===== config.mk =====
export PLATFORM = ihp-sg13g2
export DESIGN_NAME = fetch_unit_flat
export DESIGN_NICKNAME = d
export VERILOG_FILES = /design/src/rtl/fetch_pkg.sv /design/src/rtl/fetch_unit_if.sv /design/src/rtl/fetch_fifo.sv /design/src/rtl/fetch_unit.sv /design/src/flat_wrapper.sv
export SDC_FILE = /design/constraint.sdc
export NUM_CORES = 1
export LEC_CHECK = 0
export CAP_MARGIN = 10
export CORE_ASPECT_RATIO = 0.75
export CORE_MARGIN = 22
export CORE_UTILIZATION = 65
export CTS_CLUSTER_DIAMETER = 150
export DETAILED_ROUTE_END_ITERATION = 7
export DONT_BUFFER_PORTS = 1
export PLACE_DENSITY = 0.85
export SETUP_SLACK_MARGIN = 0.05
export SYNTH_ARGS = -nofsm -noshare
export SYNTH_HDL_FRONTEND = slang
export SYNTH_SLANG_ARGS = --single-unit

===== constraint.sdc =====
create_clock -name clk -period 4 [get_ports clk]
set_input_delay 1 -clock clk [delete_from_list [all_inputs] [get_ports clk]]
set_output_delay 1 -clock clk [all_outputs]
set_load 0.05 [all_outputs]

===== src/rtl/fetch_pkg.sv =====
`default_nettype none
// ============================================================================
// Module      : fetch_pkg
// Description : Shared types and constants for the instruction fetch stage.
// Revision    : 1.0 - initial release
// ============================================================================
package fetch_pkg;

    localparam int INST_BYTES = 4;

    typedef struct packed {
        logic [31:0] pc;
        logic [31:0] inst;
    } fetch_entry_t;

    localparam int ENTRY_W = $bits(fetch_entry_t);

endpackage
`default_nettype wire


===== src/rtl/fetch_unit_if.sv =====
`default_nettype none
// ============================================================================
// Module      : fetch_unit_if
// Description : Redirect, instruction-memory and fetch-queue channels of the
//               fetch stage.
// Revision    : 1.0 - initial release
// ============================================================================
interface fetch_unit_if;
    import fetch_pkg::*;

    logic        redirect_valid;
    logic [31:0] redirect_pc;

    logic        imem_req_valid;
    logic        imem_req_ready;
    logic [31:0] imem_req_addr;

    logic        imem_resp_valid;
    logic        imem_resp_ready;
    logic [31:0] imem_resp_inst;

    logic        fq_valid;
    logic        fq_ready;
    logic [31:0] fq_pc;
    logic [31:0] fq_inst;

    modport master (
        input  redirect_valid, redirect_pc,
        output imem_req_valid, imem_req_addr,
        input  imem_req_ready,
        input  imem_resp_valid, imem_resp_inst,
        output imem_resp_ready,
        output fq_valid, fq_pc, fq_inst,
        input  fq_ready
    );

    modport slave (
        output redirect_valid, redirect_pc,
        input  imem_req_valid, imem_req_addr,
        output imem_req_ready,
        output imem_resp_valid, imem_resp_inst,
        input  imem_resp_ready,
        input  fq_valid, fq_pc, fq_inst,
        output fq_ready
    );

endinterface
`default_nettype wire


===== src/rtl/fetch_fifo.sv =====
`default_nettype none
// ============================================================================
// Module      : fetch_fifo
// Description : Synchronous FIFO with push, pop, flush, count, full, empty.
// Revision    : 1.0 - initial release
// ============================================================================
module fetch_fifo #(
    parameter int WIDTH = 32,
    parameter int DEPTH = 4,
    parameter int CNT_W = $clog2(DEPTH + 1)
) (
    input  logic             clk,
    input  logic             rst,
    input  logic             push,
    input  logic [WIDTH-1:0] push_data,
    input  logic             pop,
    output logic [WIDTH-1:0] pop_data,
    input  logic             flush,
    output logic [CNT_W-1:0] count,
    output logic             full,
    output logic             empty
);

    localparam int PTR_W = (DEPTH > 1) ? $clog2(DEPTH) : 1;

    logic [WIDTH-1:0] r_mem [DEPTH];
    logic [PTR_W-1:0] r_wr_ptr;
    logic [PTR_W-1:0] r_rd_ptr;
    logic [CNT_W-1:0] r_count;
    logic             w_do_push;
    logic             w_do_pop;

    function automatic logic [PTR_W-1:0] next_ptr(input logic [PTR_W-1:0] p);
        return (p == PTR_W'(DEPTH - 1)) ? '0 : p + 1'b1;
    endfunction

    assign empty     = (r_count == '0);
    assign full      = (r_count == CNT_W'(DEPTH));
    assign count     = r_count;
    assign pop_data  = r_mem[r_rd_ptr];
    assign w_do_pop  = pop && !empty;
    // A full FIFO may still accept a push when the head leaves in the same cycle
    assign w_do_push = push && (!full || w_do_pop);

    always_ff @(posedge clk) begin
        if (rst || flush) begin
            r_wr_ptr <= '0;
            r_rd_ptr <= '0;
            r_count  <= '0;
        end else begin
            if (w_do_push) r_wr_ptr <= next_ptr(r_wr_ptr);
            if (w_do_pop)  r_rd_ptr <= next_ptr(r_rd_ptr);
            case ({w_do_push, w_do_pop})
                2'b10:   r_count <= r_count + 1'b1;
                2'b01:   r_count <= r_count - 1'b1;
                default: r_count <= r_count;
            endcase
        end
    end

    always_ff @(posedge clk) begin
        if (w_do_push && !flush) begin
            r_mem[r_wr_ptr] <= push_data;
        end
    end

endmodule
`default_nettype wire


===== src/rtl/fetch_unit.sv =====
`default_nettype none
// ============================================================================
// Module      : fetch_unit
// Description : PC owner and fetch-request issuer; pairs returned words with
//               their PCs in a credit-protected fetch queue feeding decode.
// Revision    : 1.0 - initial release
// ============================================================================
module fetch_unit
    import fetch_pkg::*;
#(
    parameter logic [31:0] RESET_PC        = 32'h0000_0000,
    parameter int          MAX_OUTSTANDING = 4,
    parameter int          FQ_DEPTH        = 4
) (
    input  logic         clk,
    input  logic         rst,
    fetch_unit_if.master bus
);

    localparam int IF_W     = $clog2(MAX_OUTSTANDING + 1);
    localparam int FQ_CNT_W = $clog2(FQ_DEPTH + 1);

    logic [31:0]         r_pc;
    logic [IF_W-1:0]     r_inflight;
    logic [IF_W-1:0]     r_drop;

    logic                w_req_fire;
    logic                w_resp_fire;
    logic                w_drop_resp;
    logic                w_fq_push;
    logic                w_fq_pop;
    logic                w_fq_full;
    logic                w_fq_empty;
    logic [FQ_CNT_W-1:0] w_fq_cnt;
    logic                w_tag_full;
    logic                w_tag_empty;
    logic [IF_W-1:0]     w_tag_cnt;
    logic [31:0]         w_tag_pc;
    logic [31:0]         w_credit_used;
    fetch_entry_t        w_push_entry;
    fetch_entry_t        w_head;
    logic [ENTRY_W-1:0]  w_head_bits;
    logic                w_unused;

    // Every issued request reserves a queue slot, so responses never need to stall
    assign w_credit_used      = 32'(r_inflight) + 32'(w_fq_cnt);
    assign bus.imem_req_valid = !rst && !bus.redirect_valid
                              && (32'(r_inflight) < 32'(MAX_OUTSTANDING))
                              && (w_credit_used < 32'(FQ_DEPTH));
    assign bus.imem_req_addr  = r_pc;
    assign bus.imem_resp_ready = !rst;

    assign w_req_fire  = bus.imem_req_valid && bus.imem_req_ready;
    assign w_resp_fire = bus.imem_resp_valid && bus.imem_resp_ready;
    assign w_drop_resp = (r_drop != '0) || bus.redirect_valid;
    assign w_fq_push   = w_resp_fire && !w_drop_resp;
    assign w_fq_pop    = bus.fq_valid && bus.fq_ready;

    assign w_push_entry = '{pc: w_tag_pc, inst: bus.imem_resp_inst};
    assign w_head       = w_head_bits;
    assign bus.fq_valid = !rst && !w_fq_empty;
    assign bus.fq_pc    = w_head.pc;
    assign bus.fq_inst  = w_head.inst;

    assign w_unused = &{1'b0, w_tag_full, w_tag_empty, w_tag_cnt, w_fq_full,
                        bus.redirect_pc[1:0]};

    always_ff @(posedge clk) begin
        if (rst) begin
            r_pc       <= RESET_PC;
            r_inflight <= '0;
            r_drop     <= '0;
        end else begin
            if (bus.redirect_valid) begin
                r_pc <= {bus.redirect_pc[31:2], 2'b00};
            end else if (w_req_fire) begin
                r_pc <= r_pc + 32'(INST_BYTES);
            end

            r_inflight <= r_inflight + IF_W'(w_req_fire) - IF_W'(w_resp_fire);

            // No request fires during a redirect, so this is the post-edge inflight count
            if (bus.redirect_valid) begin
                r_drop <= r_inflight - IF_W'(w_resp_fire);
            end else if (w_resp_fire && (r_drop != '0)) begin
                r_drop <= r_drop - 1'b1;
            end
        end
    end

    // Tags are never flushed: squashed responses still return and retire their tag
    fetch_fifo #(
        .WIDTH (32),
        .DEPTH (MAX_OUTSTANDING),
        .CNT_W (IF_W)
    ) u_tag_fifo (
        .clk       (clk),
        .rst       (rst),
        .push      (w_req_fire),
        .push_data (r_pc),
        .pop       (w_resp_fire),
        .pop_data  (w_tag_pc),
        .flush     (1'b0),
        .count     (w_tag_cnt),
        .full      (w_tag_full),
        .empty     (w_tag_empty)
    );

    fetch_fifo #(
        .WIDTH (ENTRY_W),
        .DEPTH (FQ_DEPTH),
        .CNT_W (FQ_CNT_W)
    ) u_fq (
        .clk       (clk),
        .rst       (rst),
        .push      (w_fq_push),
        .push_data (w_push_entry),
        .pop       (w_fq_pop),
        .pop_data  (w_head_bits),
        .flush     (bus.redirect_valid),
        .count     (w_fq_cnt),
        .full      (w_fq_full),
        .empty     (w_fq_empty)
    );

endmodule
`default_nettype wire


===== src/flat_wrapper.sv =====
// flat-port wrapper written by rule: the top's interface ports become plain ports
module fetch_unit_flat import fetch_pkg::*;
#(
    parameter logic [31:0] RESET_PC        = 32'h0000_0000,
    parameter int          MAX_OUTSTANDING = 4,
    parameter int          FQ_DEPTH        = 4
)
  (clk, rst, bus_redirect_valid, bus_redirect_pc, bus_imem_req_valid, bus_imem_req_addr, bus_imem_req_ready, bus_imem_resp_valid, bus_imem_resp_inst, bus_imem_resp_ready, bus_fq_valid, bus_fq_pc, bus_fq_inst, bus_fq_ready);
  fetch_unit_if bus_i ();
  input  logic clk;
  input  logic rst;
  input wire logic [$bits(bus_i.redirect_valid)-1:0] bus_redirect_valid;
  input wire logic [$bits(bus_i.redirect_pc)-1:0] bus_redirect_pc;
  output wire logic [$bits(bus_i.imem_req_valid)-1:0] bus_imem_req_valid;
  output wire logic [$bits(bus_i.imem_req_addr)-1:0] bus_imem_req_addr;
  input wire logic [$bits(bus_i.imem_req_ready)-1:0] bus_imem_req_ready;
  input wire logic [$bits(bus_i.imem_resp_valid)-1:0] bus_imem_resp_valid;
  input wire logic [$bits(bus_i.imem_resp_inst)-1:0] bus_imem_resp_inst;
  output wire logic [$bits(bus_i.imem_resp_ready)-1:0] bus_imem_resp_ready;
  output wire logic [$bits(bus_i.fq_valid)-1:0] bus_fq_valid;
  output wire logic [$bits(bus_i.fq_pc)-1:0] bus_fq_pc;
  output wire logic [$bits(bus_i.fq_inst)-1:0] bus_fq_inst;
  input wire logic [$bits(bus_i.fq_ready)-1:0] bus_fq_ready;
  assign bus_i.redirect_valid = bus_redirect_valid;
  assign bus_i.redirect_pc = bus_redirect_pc;
  assign bus_imem_req_valid = bus_i.imem_req_valid;
  assign bus_imem_req_addr = bus_i.imem_req_addr;
  assign bus_i.imem_req_ready = bus_imem_req_ready;
  assign bus_i.imem_resp_valid = bus_imem_resp_valid;
  assign bus_i.imem_resp_inst = bus_imem_resp_inst;
  assign bus_imem_resp_ready = bus_i.imem_resp_ready;
  assign bus_fq_valid = bus_i.fq_valid;
  assign bus_fq_pc = bus_i.fq_pc;
  assign bus_fq_inst = bus_i.fq_inst;
  assign bus_i.fq_ready = bus_fq_ready;
  fetch_unit #(.RESET_PC(RESET_PC), .MAX_OUTSTANDING(MAX_OUTSTANDING), .FQ_DEPTH(FQ_DEPTH)) u_core (.clk(clk), .rst(rst), .bus(bus_i));
endmodule

After elaboration in Yosys (flattened, before gate mapping)
Memory sizes are Yosys's and may differ from the RTL's. A register that Yosys moved wholly into a read port is not among the register bits.
Cells that the tools add are included.
Word-level totals
  register bits after elaboration: 52
  RAM bits: 384
  output and inout bits: 99
  logic and storage cells: 89
  memories kept: 2
Cells by class
  add/subtract/negate cells: 14
  order comparisons: 2
  equality and inequality tests: 10
  mux-type cells: 18
  reduce and logical (&&, ||, !) cells: 33
Memory list
  u_core.u_fq.r_mem: words 4, width 64, rd ports 1, clocked after Yosys merged registers in 1, write ports 1, line fetch_fifo.sv:26  | logic [WIDTH-1:0] r_mem [DEPTH];
  u_core.u_tag_fifo.r_mem: words 4, width 32, rd ports 1, clocked after Yosys merged registers in 1, write ports 1, line fetch_fifo.sv:26
Operator list (count)
  $mux 32: 2
  $add 32x3->32 const B: 1
  $lt 32x3->1 const B: 1
  $mux 2: 8
  $logic_and 1x1->1: 14
  $eq 2x2->1 const B: 6
  $pmux 3 s2: 2
  $sub 3x1->3 const B: 3
  $add 2x1->2 const B: 4
  $reduce_bool 2->1: 4
  $logic_not 1->1: 7
  $add 3x1->3 const B: 2
  $eq 3x3->1 const B: 2
  $logic_not 3->1: 2
  $mux 3: 2
  $sub 3x1->3: 2
  $add 3x3->4: 1
  $eq 2x1->1 const B: 2
  $logic_or 1x1->1: 4
  $mux 1: 4
  $add 3x1->3: 1
  $lt 3x3->1 const B: 1
  $reduce_bool 3->1: 1
  $reduce_or 2->1: 1

Logic depth before layout (Yosys ltp)
Gate-level depths: netlist (run 1).
  depth after elaboration: 10
  mapped depth: 11

Cells and area by module
Synthesis (run 1) repeated with hierarchy kept, for this count alone.
Second synthesis, totals
  cell total of the unflattened synthesis: 1358
  area, all modules: 37532.0 um2
By module, submodules not included
  fetch_fifo at u_core.u_fq: times used 1, cells each 682, area an instance 22012.3 um2, seq. area each 12982.0 um2
  fetch_fifo at u_core.u_tag_fifo: times used 1, cells each 375, area an instance 11149.5 um2, seq. area each 6711.5 um2
  fetch_unit: times used 1, cells each 301, area an instance 4370.2 um2, seq. area each 1763.6 um2

Least setup slack after synthesis (run 1)
OpenSTA, ideal clock, no wires.
  path type: in2out
  start: in rst
  end: out bus_imem_req_valid
  arrival time: 1.964 ns
  required time: 3.000 ns
  slack: 1.036 ns
  stages on the path: 7
  cells stage by stage: buf_8 -> or2_1 -> buf_4 -> or4_1 -> buf_2 -> buf_2 -> a21oi_1
On the way
  word-level cells in the longest chain between the ends: 4
RTL lines
  from (decl): line flat_wrapper.sv:11  | input logic rst;
  $logic_not 1->1: line fetch_unit.sv:47  | assign bus.imem_req_valid = !rst && !bus.redirect_valid
  $logic_and 1x1->1: line fetch_unit.sv:47
  $logic_and 1x1->1: line fetch_unit.sv:48  | && (32'(r_inflight) < 32'(MAX_OUTSTANDING))
  $logic_and 1x1->1: line fetch_unit.sv:49  | && (w_credit_used < 32'(FQ_DEPTH));
  to (decl): line flat_wrapper.sv:14  | output wire logic [$bits(bus_i.imem_req_valid)-1:0] bus_imem_req_valid;
Every way passes these cells.

Worst setup path after layout (run 1)
Ends and elaborated chain as after synthesis.

==> out/results.txt, run 1 <==
hold_buf cts: 0
distinct cell type count after synthesis: 38
Reg area: 20700 um^2
Clock Latency Late Sink: 0.34 ns
Buf/Inv on CP: 0
hold depth: 1
Min Hold Slack: 0.314 ns
post-synth top area share: 56.7%
pins over their slew limit: 0
routability cong.: 0.534
delay-heaviest family, CP: simple AND/OR/NAND/NOR gates
Post-DP Area: 38300 um^2
per-cell routed wire length: 33.4 um
Worst-path clk slew: 0.03 ns
combinational share of power: 10.2%
Post-Syn Instances: 1387
max-fanout violation count: 0
Critical Path Source Type: primary input
Sink Count: 422
worst-path fanout max: 42
n_taps: 0
IO buf count: 0
fin area: 41100 um^2
drt drc: 0
Resized cells post-CTS: 0
starting density of the core: 65.4%
post-route setup slack: 1.02 ns
CTS tree: done
post-DP HPWL: 46.6 mm
Initial DRC Count: 608
Min-Delay Path Class: reg -> reg
CP cell instances: or2_1, or4_1, a21oi_1
RSZ-0062 raised after global routing: no
fin crit share: 74.4%
Remaining Overflow, GRT: 0
Setup violations, final: 0
global-route wire length before repair: 94.9 mm
fillcell total: 2090
non-filler cells, final: 1844
largest net degree at the start of global routing: 44
Final nets: 1912
Net Sw Power: 2.01 mW
Critical Path AT: 1.98 ns
share of layout cells above drive strength 1: 4.56%
setup repair bufs after CTS: 0
CTS Buffer Depth: 3
DRT Pass-1 Iters: 4
Cell Area, Synth: 36500 um^2
largest cells by area after synthesis: dfrbpq_1 57%, mux2_1 19%, mux4_1 9.6%, buf_8 2.1%, buf_1 1.3%
Tightest Pin Transition: 0.646 ns
category of the most critical setup path: in -> out
Worst Reg-to-Reg Cells: 7
Max Cap Violations: 0
WL final: 61.6 mm
multi-input logic area: 13500 um^2
crit path max-delay cell type: a21oi_1
static leakage: 1210 nW
# diodes: 0
Yosys reg bits: 422
htree depth: 3
most frequent cells in the layout: 422 x dfrbpq_1, 422 x tiehi, 380 x mux2_1, 117 x buf_1, 92 x mux4_1
via/cell ratio: 6.29
Layout Skew: 0.00999 ns
area delta synth->final: 12.6%
Achievable Freq: 336 MHz
final hold viol count: 0
antenna violations before repair: 0
CTS Buf Count: 62
WP data required: 3.00 ns
Vias: 11600
Setup crit end kind: output port
# rows: 54
die area: 79100 um^2
register area share after synthesis: 56.7%
GRT Overall Usage: 10.1%
I/O pins: 169
Clock power frac: 31.0%
Post-DRT Antenna Nets: 0
die width: 318 um
Power Density: 264 nW/um^2
Core Footprint: 55700 um^2
Setup TNS: 0 ns
pre-CTS setup slack: 0.866 ns
status: finished clean
root buf cell: buf_8
largest stage delay on the critical path: 0.44 ns
dpl cells: 1778
Sw Share: 18.6%
Stages on worst setup path: 3
yosys warns: 1
internal power: 8.81 mW
vias in the first global route: 12600
die height: 249 um
Post-Syn Area per Cell: 26.3 um^2
sequential power share: 58.8%
Rel. slew slack: 74.2%
Worst VDD drop: 3980 uV
Final Critical Period: 2.98 ns
Yosys top cell by area: dfrbpq_1
Main synth FF type: dfrbpq_1
==> routing by layer <==
metal,track usage (%),wire length [um],up-vias
Metal3,16.1,27400,241
Metal5,0,20,-
Metal4,0.0655,1340,4
Metal1,-,-,5962
Metal2,25.4,32800,5389
==> sequential cells by signal, summed over array words and instances, names as in the netlist, 3 cells and up, named ones only <==
signal,flops
u_core.bus.imem_req_addr,30
u_core.u_fq.count,3
u_core.u_tag_fifo.count,3
u_core.u_tag_fifo.r_mem,120
u_core.r_drop,3
u_core.u_fq.r_mem,248
u_core.r_inflight,3
==> worst paths after layout <==
path | end | from | slack (ns)
max | bus_imem_req_valid | rst | 1.02
min | u_core.u_fq.r_mem[2][24] | u_core.u_fq.r_mem[2][24] | 0.31
max reg2reg | u_core.u_fq.r_mem[2][19] | u_core.r_drop[1] | 1.77
min reg2reg | u_core.u_fq.r_mem[2][24] | u_core.u_fq.r_mem[2][24] | 0.31
==> stage by stage <==
stage,power [mW],utilization (%)
2_1_floorplan,7.33,-
3_3_place_gp,7.49,68.7
3_5_place_dp,7.52,68.7
4_1_cts,10.9,73.7
5_1_grt,11.1,73.7
6_report,10.8,73.7
==> Yosys cell counts, types with 20 or more instances <==
cell	number
inv_1	20
a21oi_1	38
nand2_1	29
buf_2	31
nor2_1	37
buf_8	32
mux4_1	92
mux2_1	380
nand3_1	29
buf_4	21
buf_1	67
o21ai_1	24
dfrbpq_1	422
nor3_1	23
==> area by class of cell <==
type | count | area share (%)
Multi-Input combinational cell | 784 | 32.9
Clock inverter | 1 | 0.0177
Tie cell | 426 | 7.53
Sequential cell | 422 | 50.3
Clock buffer | 65 | 6.70
Timing Repair Buffer | 126 | 2.30
Inverter | 20 | 0.265
==> logic make-up (layout without fill, tap and decap cells) <==
kind of cell	count (synthesis)	after routing	synth area share, %
xor gates and xnor gates	13	13	0.517
buffers and inverters	179	212	6.30
DFF	422	422	56.7
and+or+nand+nor	207	207	5.41
muxes	472	472	28.5
other	2	426	0.0398
AOI/OAI and AO/OA	92	92	2.56
==> power groups by stage <==
| stage | sequential (mW) | combinational [mW] | clock [mW] |
|---|---|---|---|
| floorplan | 6.36 | 0.974 | 0 |
| global placement | 6.40 | 1.09 | 0 |
| detailed placement | 6.42 | 1.11 | 0 |
| CTS | 6.37 | 1.11 | 3.38 |
| global route | 6.39 | 1.18 | 3.53 |
| finish | 6.37 | 1.10 | 3.36 |
(Power assumes the default switching activity.)
==> inputs of run 2 (changes only) <==
--- a/config.mk
+++ b/config.mk
@@ -8,11 +8,11 @@
 export CAP_MARGIN = 10
 export CORE_ASPECT_RATIO = 0.75
 export CORE_MARGIN = 22
-export CORE_UTILIZATION = 65
+export CORE_UTILIZATION = 62
 export CTS_CLUSTER_DIAMETER = 150
 export DETAILED_ROUTE_END_ITERATION = 7
 export DONT_BUFFER_PORTS = 1
-export PLACE_DENSITY = 0.85
+export PLACE_DENSITY = 0.82
 export SETUP_SLACK_MARGIN = 0.05
 export SYNTH_ARGS = -nofsm -noshare
 export SYNTH_HDL_FRONTEND = slang
==> constraint.sdc (replaced) <==
create_clock -name clk -period 3.1 [get_ports clk]
set_input_delay 0.775 -clock clk [delete_from_list [all_inputs] [get_ports clk]]
set_output_delay 0.775 -clock clk [all_outputs]
set_load 0.05 [all_outputs]
==> run 2 against run 1 <==
Core utilization decreased by 2.5 points. Sequential power up 29%. Design area increased by 0.76%. Via count down 0.28%. Hold slack is essentially flat. Highest routed layer unchanged.
==> out/results.txt, run 2 (synthesis gave the netlist of run 1 again) <==
Tightest Pin Transition: 0.613 ns (-0.0330 ns)
post-route setup slack: 0.534 ns (-0.489 ns)
Clock Latency Late Sink: 0.29 ns (-0.05 ns)
area delta synth->final: 13.4%
Critical Path Source Type: flip-flop
Layout Skew: 0.0119 ns (+0.00187 ns)
Reg2Reg Setup Slack: 1.05 ns (-0.72 ns)
CTS Buffer Depth: 3 (unchanged)
Total Power: 14.3 mW (+32%)
Achievable Freq: 390 MHz
multi-input logic area: 13500 um^2 (unchanged)
pins over their slew limit: 0 (unchanged)
most frequent cells in the layout: 422 x dfrbpq_1, 422 x tiehi, 380 x mux2_1, 125 x buf_1, 92 x mux4_1
htree depth: 3 (unchanged)
I/O pins: 169 (unchanged)
Worst-path clk slew: 0.02 ns (about the same)
Final nets: 1926 (+0.73%)
via/cell ratio: 6.22 (-1.0%)
fin crit share: 82.8%
Largest Register: u_core.u_fq.r_mem
share of layout cells above drive strength 1: 4.84% (+0.29 points)
pre-CTS setup slack: 0.585 ns (-0.281 ns)
WL final: 62.0 mm (+0.67%)
category of the most critical setup path: reg -> out
n_taps: 0 (unchanged)
Power Density: 344 nW/um^2 (+31%)
die height: 254 um (+2.0%)
Min-Delay Path Class: reg -> reg
Clock power frac: 32.4% (+1.4 points)
Net Sw Power: 2.65 mW (+31%)
DRT Pass-1 Iters: 5 (+1)
WP data required: 2.32 ns (-0.68 ns)
IO buf count: 0 (unchanged)
Core Footprint: 58200 um^2 (+4.4%)
post-DP HPWL: 46.4 mm (-0.25%)
per-cell routed wire length: 33.4 um (about the same)
# rows: 55 (+1.9%)
worst-path fanout max: 8 (-81%)
static leakage: 1340 nW (+11%)
fillcell total: 2317 (+11%)
Remaining Overflow, GRT: 0 (unchanged)
status: finished clean
Final Critical Period: 2.57 ns
Initial DRC Count: 534 (-12%)
root buf cell: buf_16
Critical Path AT: 1.79 ns (-0.19 ns)
global-route wire length before repair: 94.0 mm (-0.93%)
setup repair bufs after CTS: 0 (unchanged)
antenna violations before repair: 0 (unchanged)
RSZ-0062 raised after global routing: no
flip-flop count of the largest register after layout: 248 (unchanged)
drt drc: 0 (unchanged)
final hold viol count: 0 (unchanged)
Max Cap Violations: 0 (unchanged)
non-filler cells, final: 1858 (+0.76%)
internal power: 11.6 mW (+32%)
Post-DRT Antenna Nets: 0 (unchanged)
Setup TNS: 0 ns (unchanged)
CTS tree: done
Sink Count: 422 (unchanged)
CTS Buf Count: 62 (unchanged)
fin area: 41400 um^2 (+0.76%)
vias in the first global route: 12500 (-0.93%)
Post-DP Area: 38400 um^2 (+0.30%)
Worst VDD drop: 8010 uV (+100%)
dpl cells: 1792 (+0.79%)
Setup crit end kind: output port
routability cong.: 0.528 (-1.2%)
starting density of the core: 62.7% (-2.7 points)
largest net degree at the start of global routing: 44 (unchanged)
Resized cells post-CTS: 0 (unchanged)
die area: 82300 um^2 (+4.1%)
Sw Share: 18.6% (-0.032 points)
max-fanout violation count: 0 (unchanged)
die width: 324 um (+2.1%)
GRT Overall Usage: 9.69% (-0.43 points)
sequential power share: 57.7% (-1.1 points)
Setup violations, final: 0 (unchanged)
combinational share of power: 10.0% (-0.2 points)
Rel. slew slack: 75.5% (+1.3 points)
# diodes: 0 (unchanged)
Vias: 11600 (-0.28%)
Reg area: 20700 um^2 (unchanged)
hold_buf cts: 0 (unchanged)
[run 2: changes by cell type in the layout (fill, tap and decap cells not counted), sizes merged]
cell,change
buf,+14
[run 2: per-stage QoR]
stage / hold slack, ns / utilization [%]
2_1_floorplan: 0.293 / -
3_3_place_gp: 0.307 / 66.1
3_5_place_dp: 0.309 / 66.1
4_1_cts: 0.317 / 71.1
5_1_grt: 0.322 / 71.1
6_report: 0.314 / 71.1
[run 2: cell type report]
class	instances	share of cell area [%]
tie cells	426	7.47
repair buffers	140	2.56
clock inverters	1	0.0175
clock buffers	65	7.12
flip-flops and latches	422	50.0
multi-input cells	784	32.6
inverters	20	0.263
[run 2: per-layer routing]
metal	routed length [um]	part of all wire [%]	GRT usage, %
Metal2	33300	54	24.0
Metal3	27600	44	15.6
Metal4	1110	1.8	0.0520
Metal5	50	0.081	0
[run 2: final timing paths]
kind,startpoint,to,depth (start not counted)
worst max-delay path,flip-flop,bus_fq_inst[22],3
worst min register to register,u_core.u_fq.r_mem[2][46],u_core.u_fq.r_mem[2][46],1
worst max register to register,u_core.bus.imem_req_addr[5],u_core.bus.imem_req_addr[27],5
worst min-delay path,u_core.u_fq.r_mem[2][46],u_core.u_fq.r_mem[2][46],1
[run 2: power groups by stage]
stage | Clock (mW) | Combinational (mW) | Sequential (mW)
6_report | 4.61 | 1.42 | 8.22
5_1_grt | 4.82 | 1.51 | 8.25
4_1_cts | 4.64 | 1.43 | 8.22
3_5_place_dp | 0 | 1.42 | 8.28
3_3_place_gp | 0 | 1.40 | 8.25
2_1_floorplan | 0 | 1.26 | 8.20
[run 2: critical path: stages (launching register included)]
cell and delay, ns:
dfrbpq_1 0.41, buf_1 0.36, buf_2 0.30, mux4_1 0.43
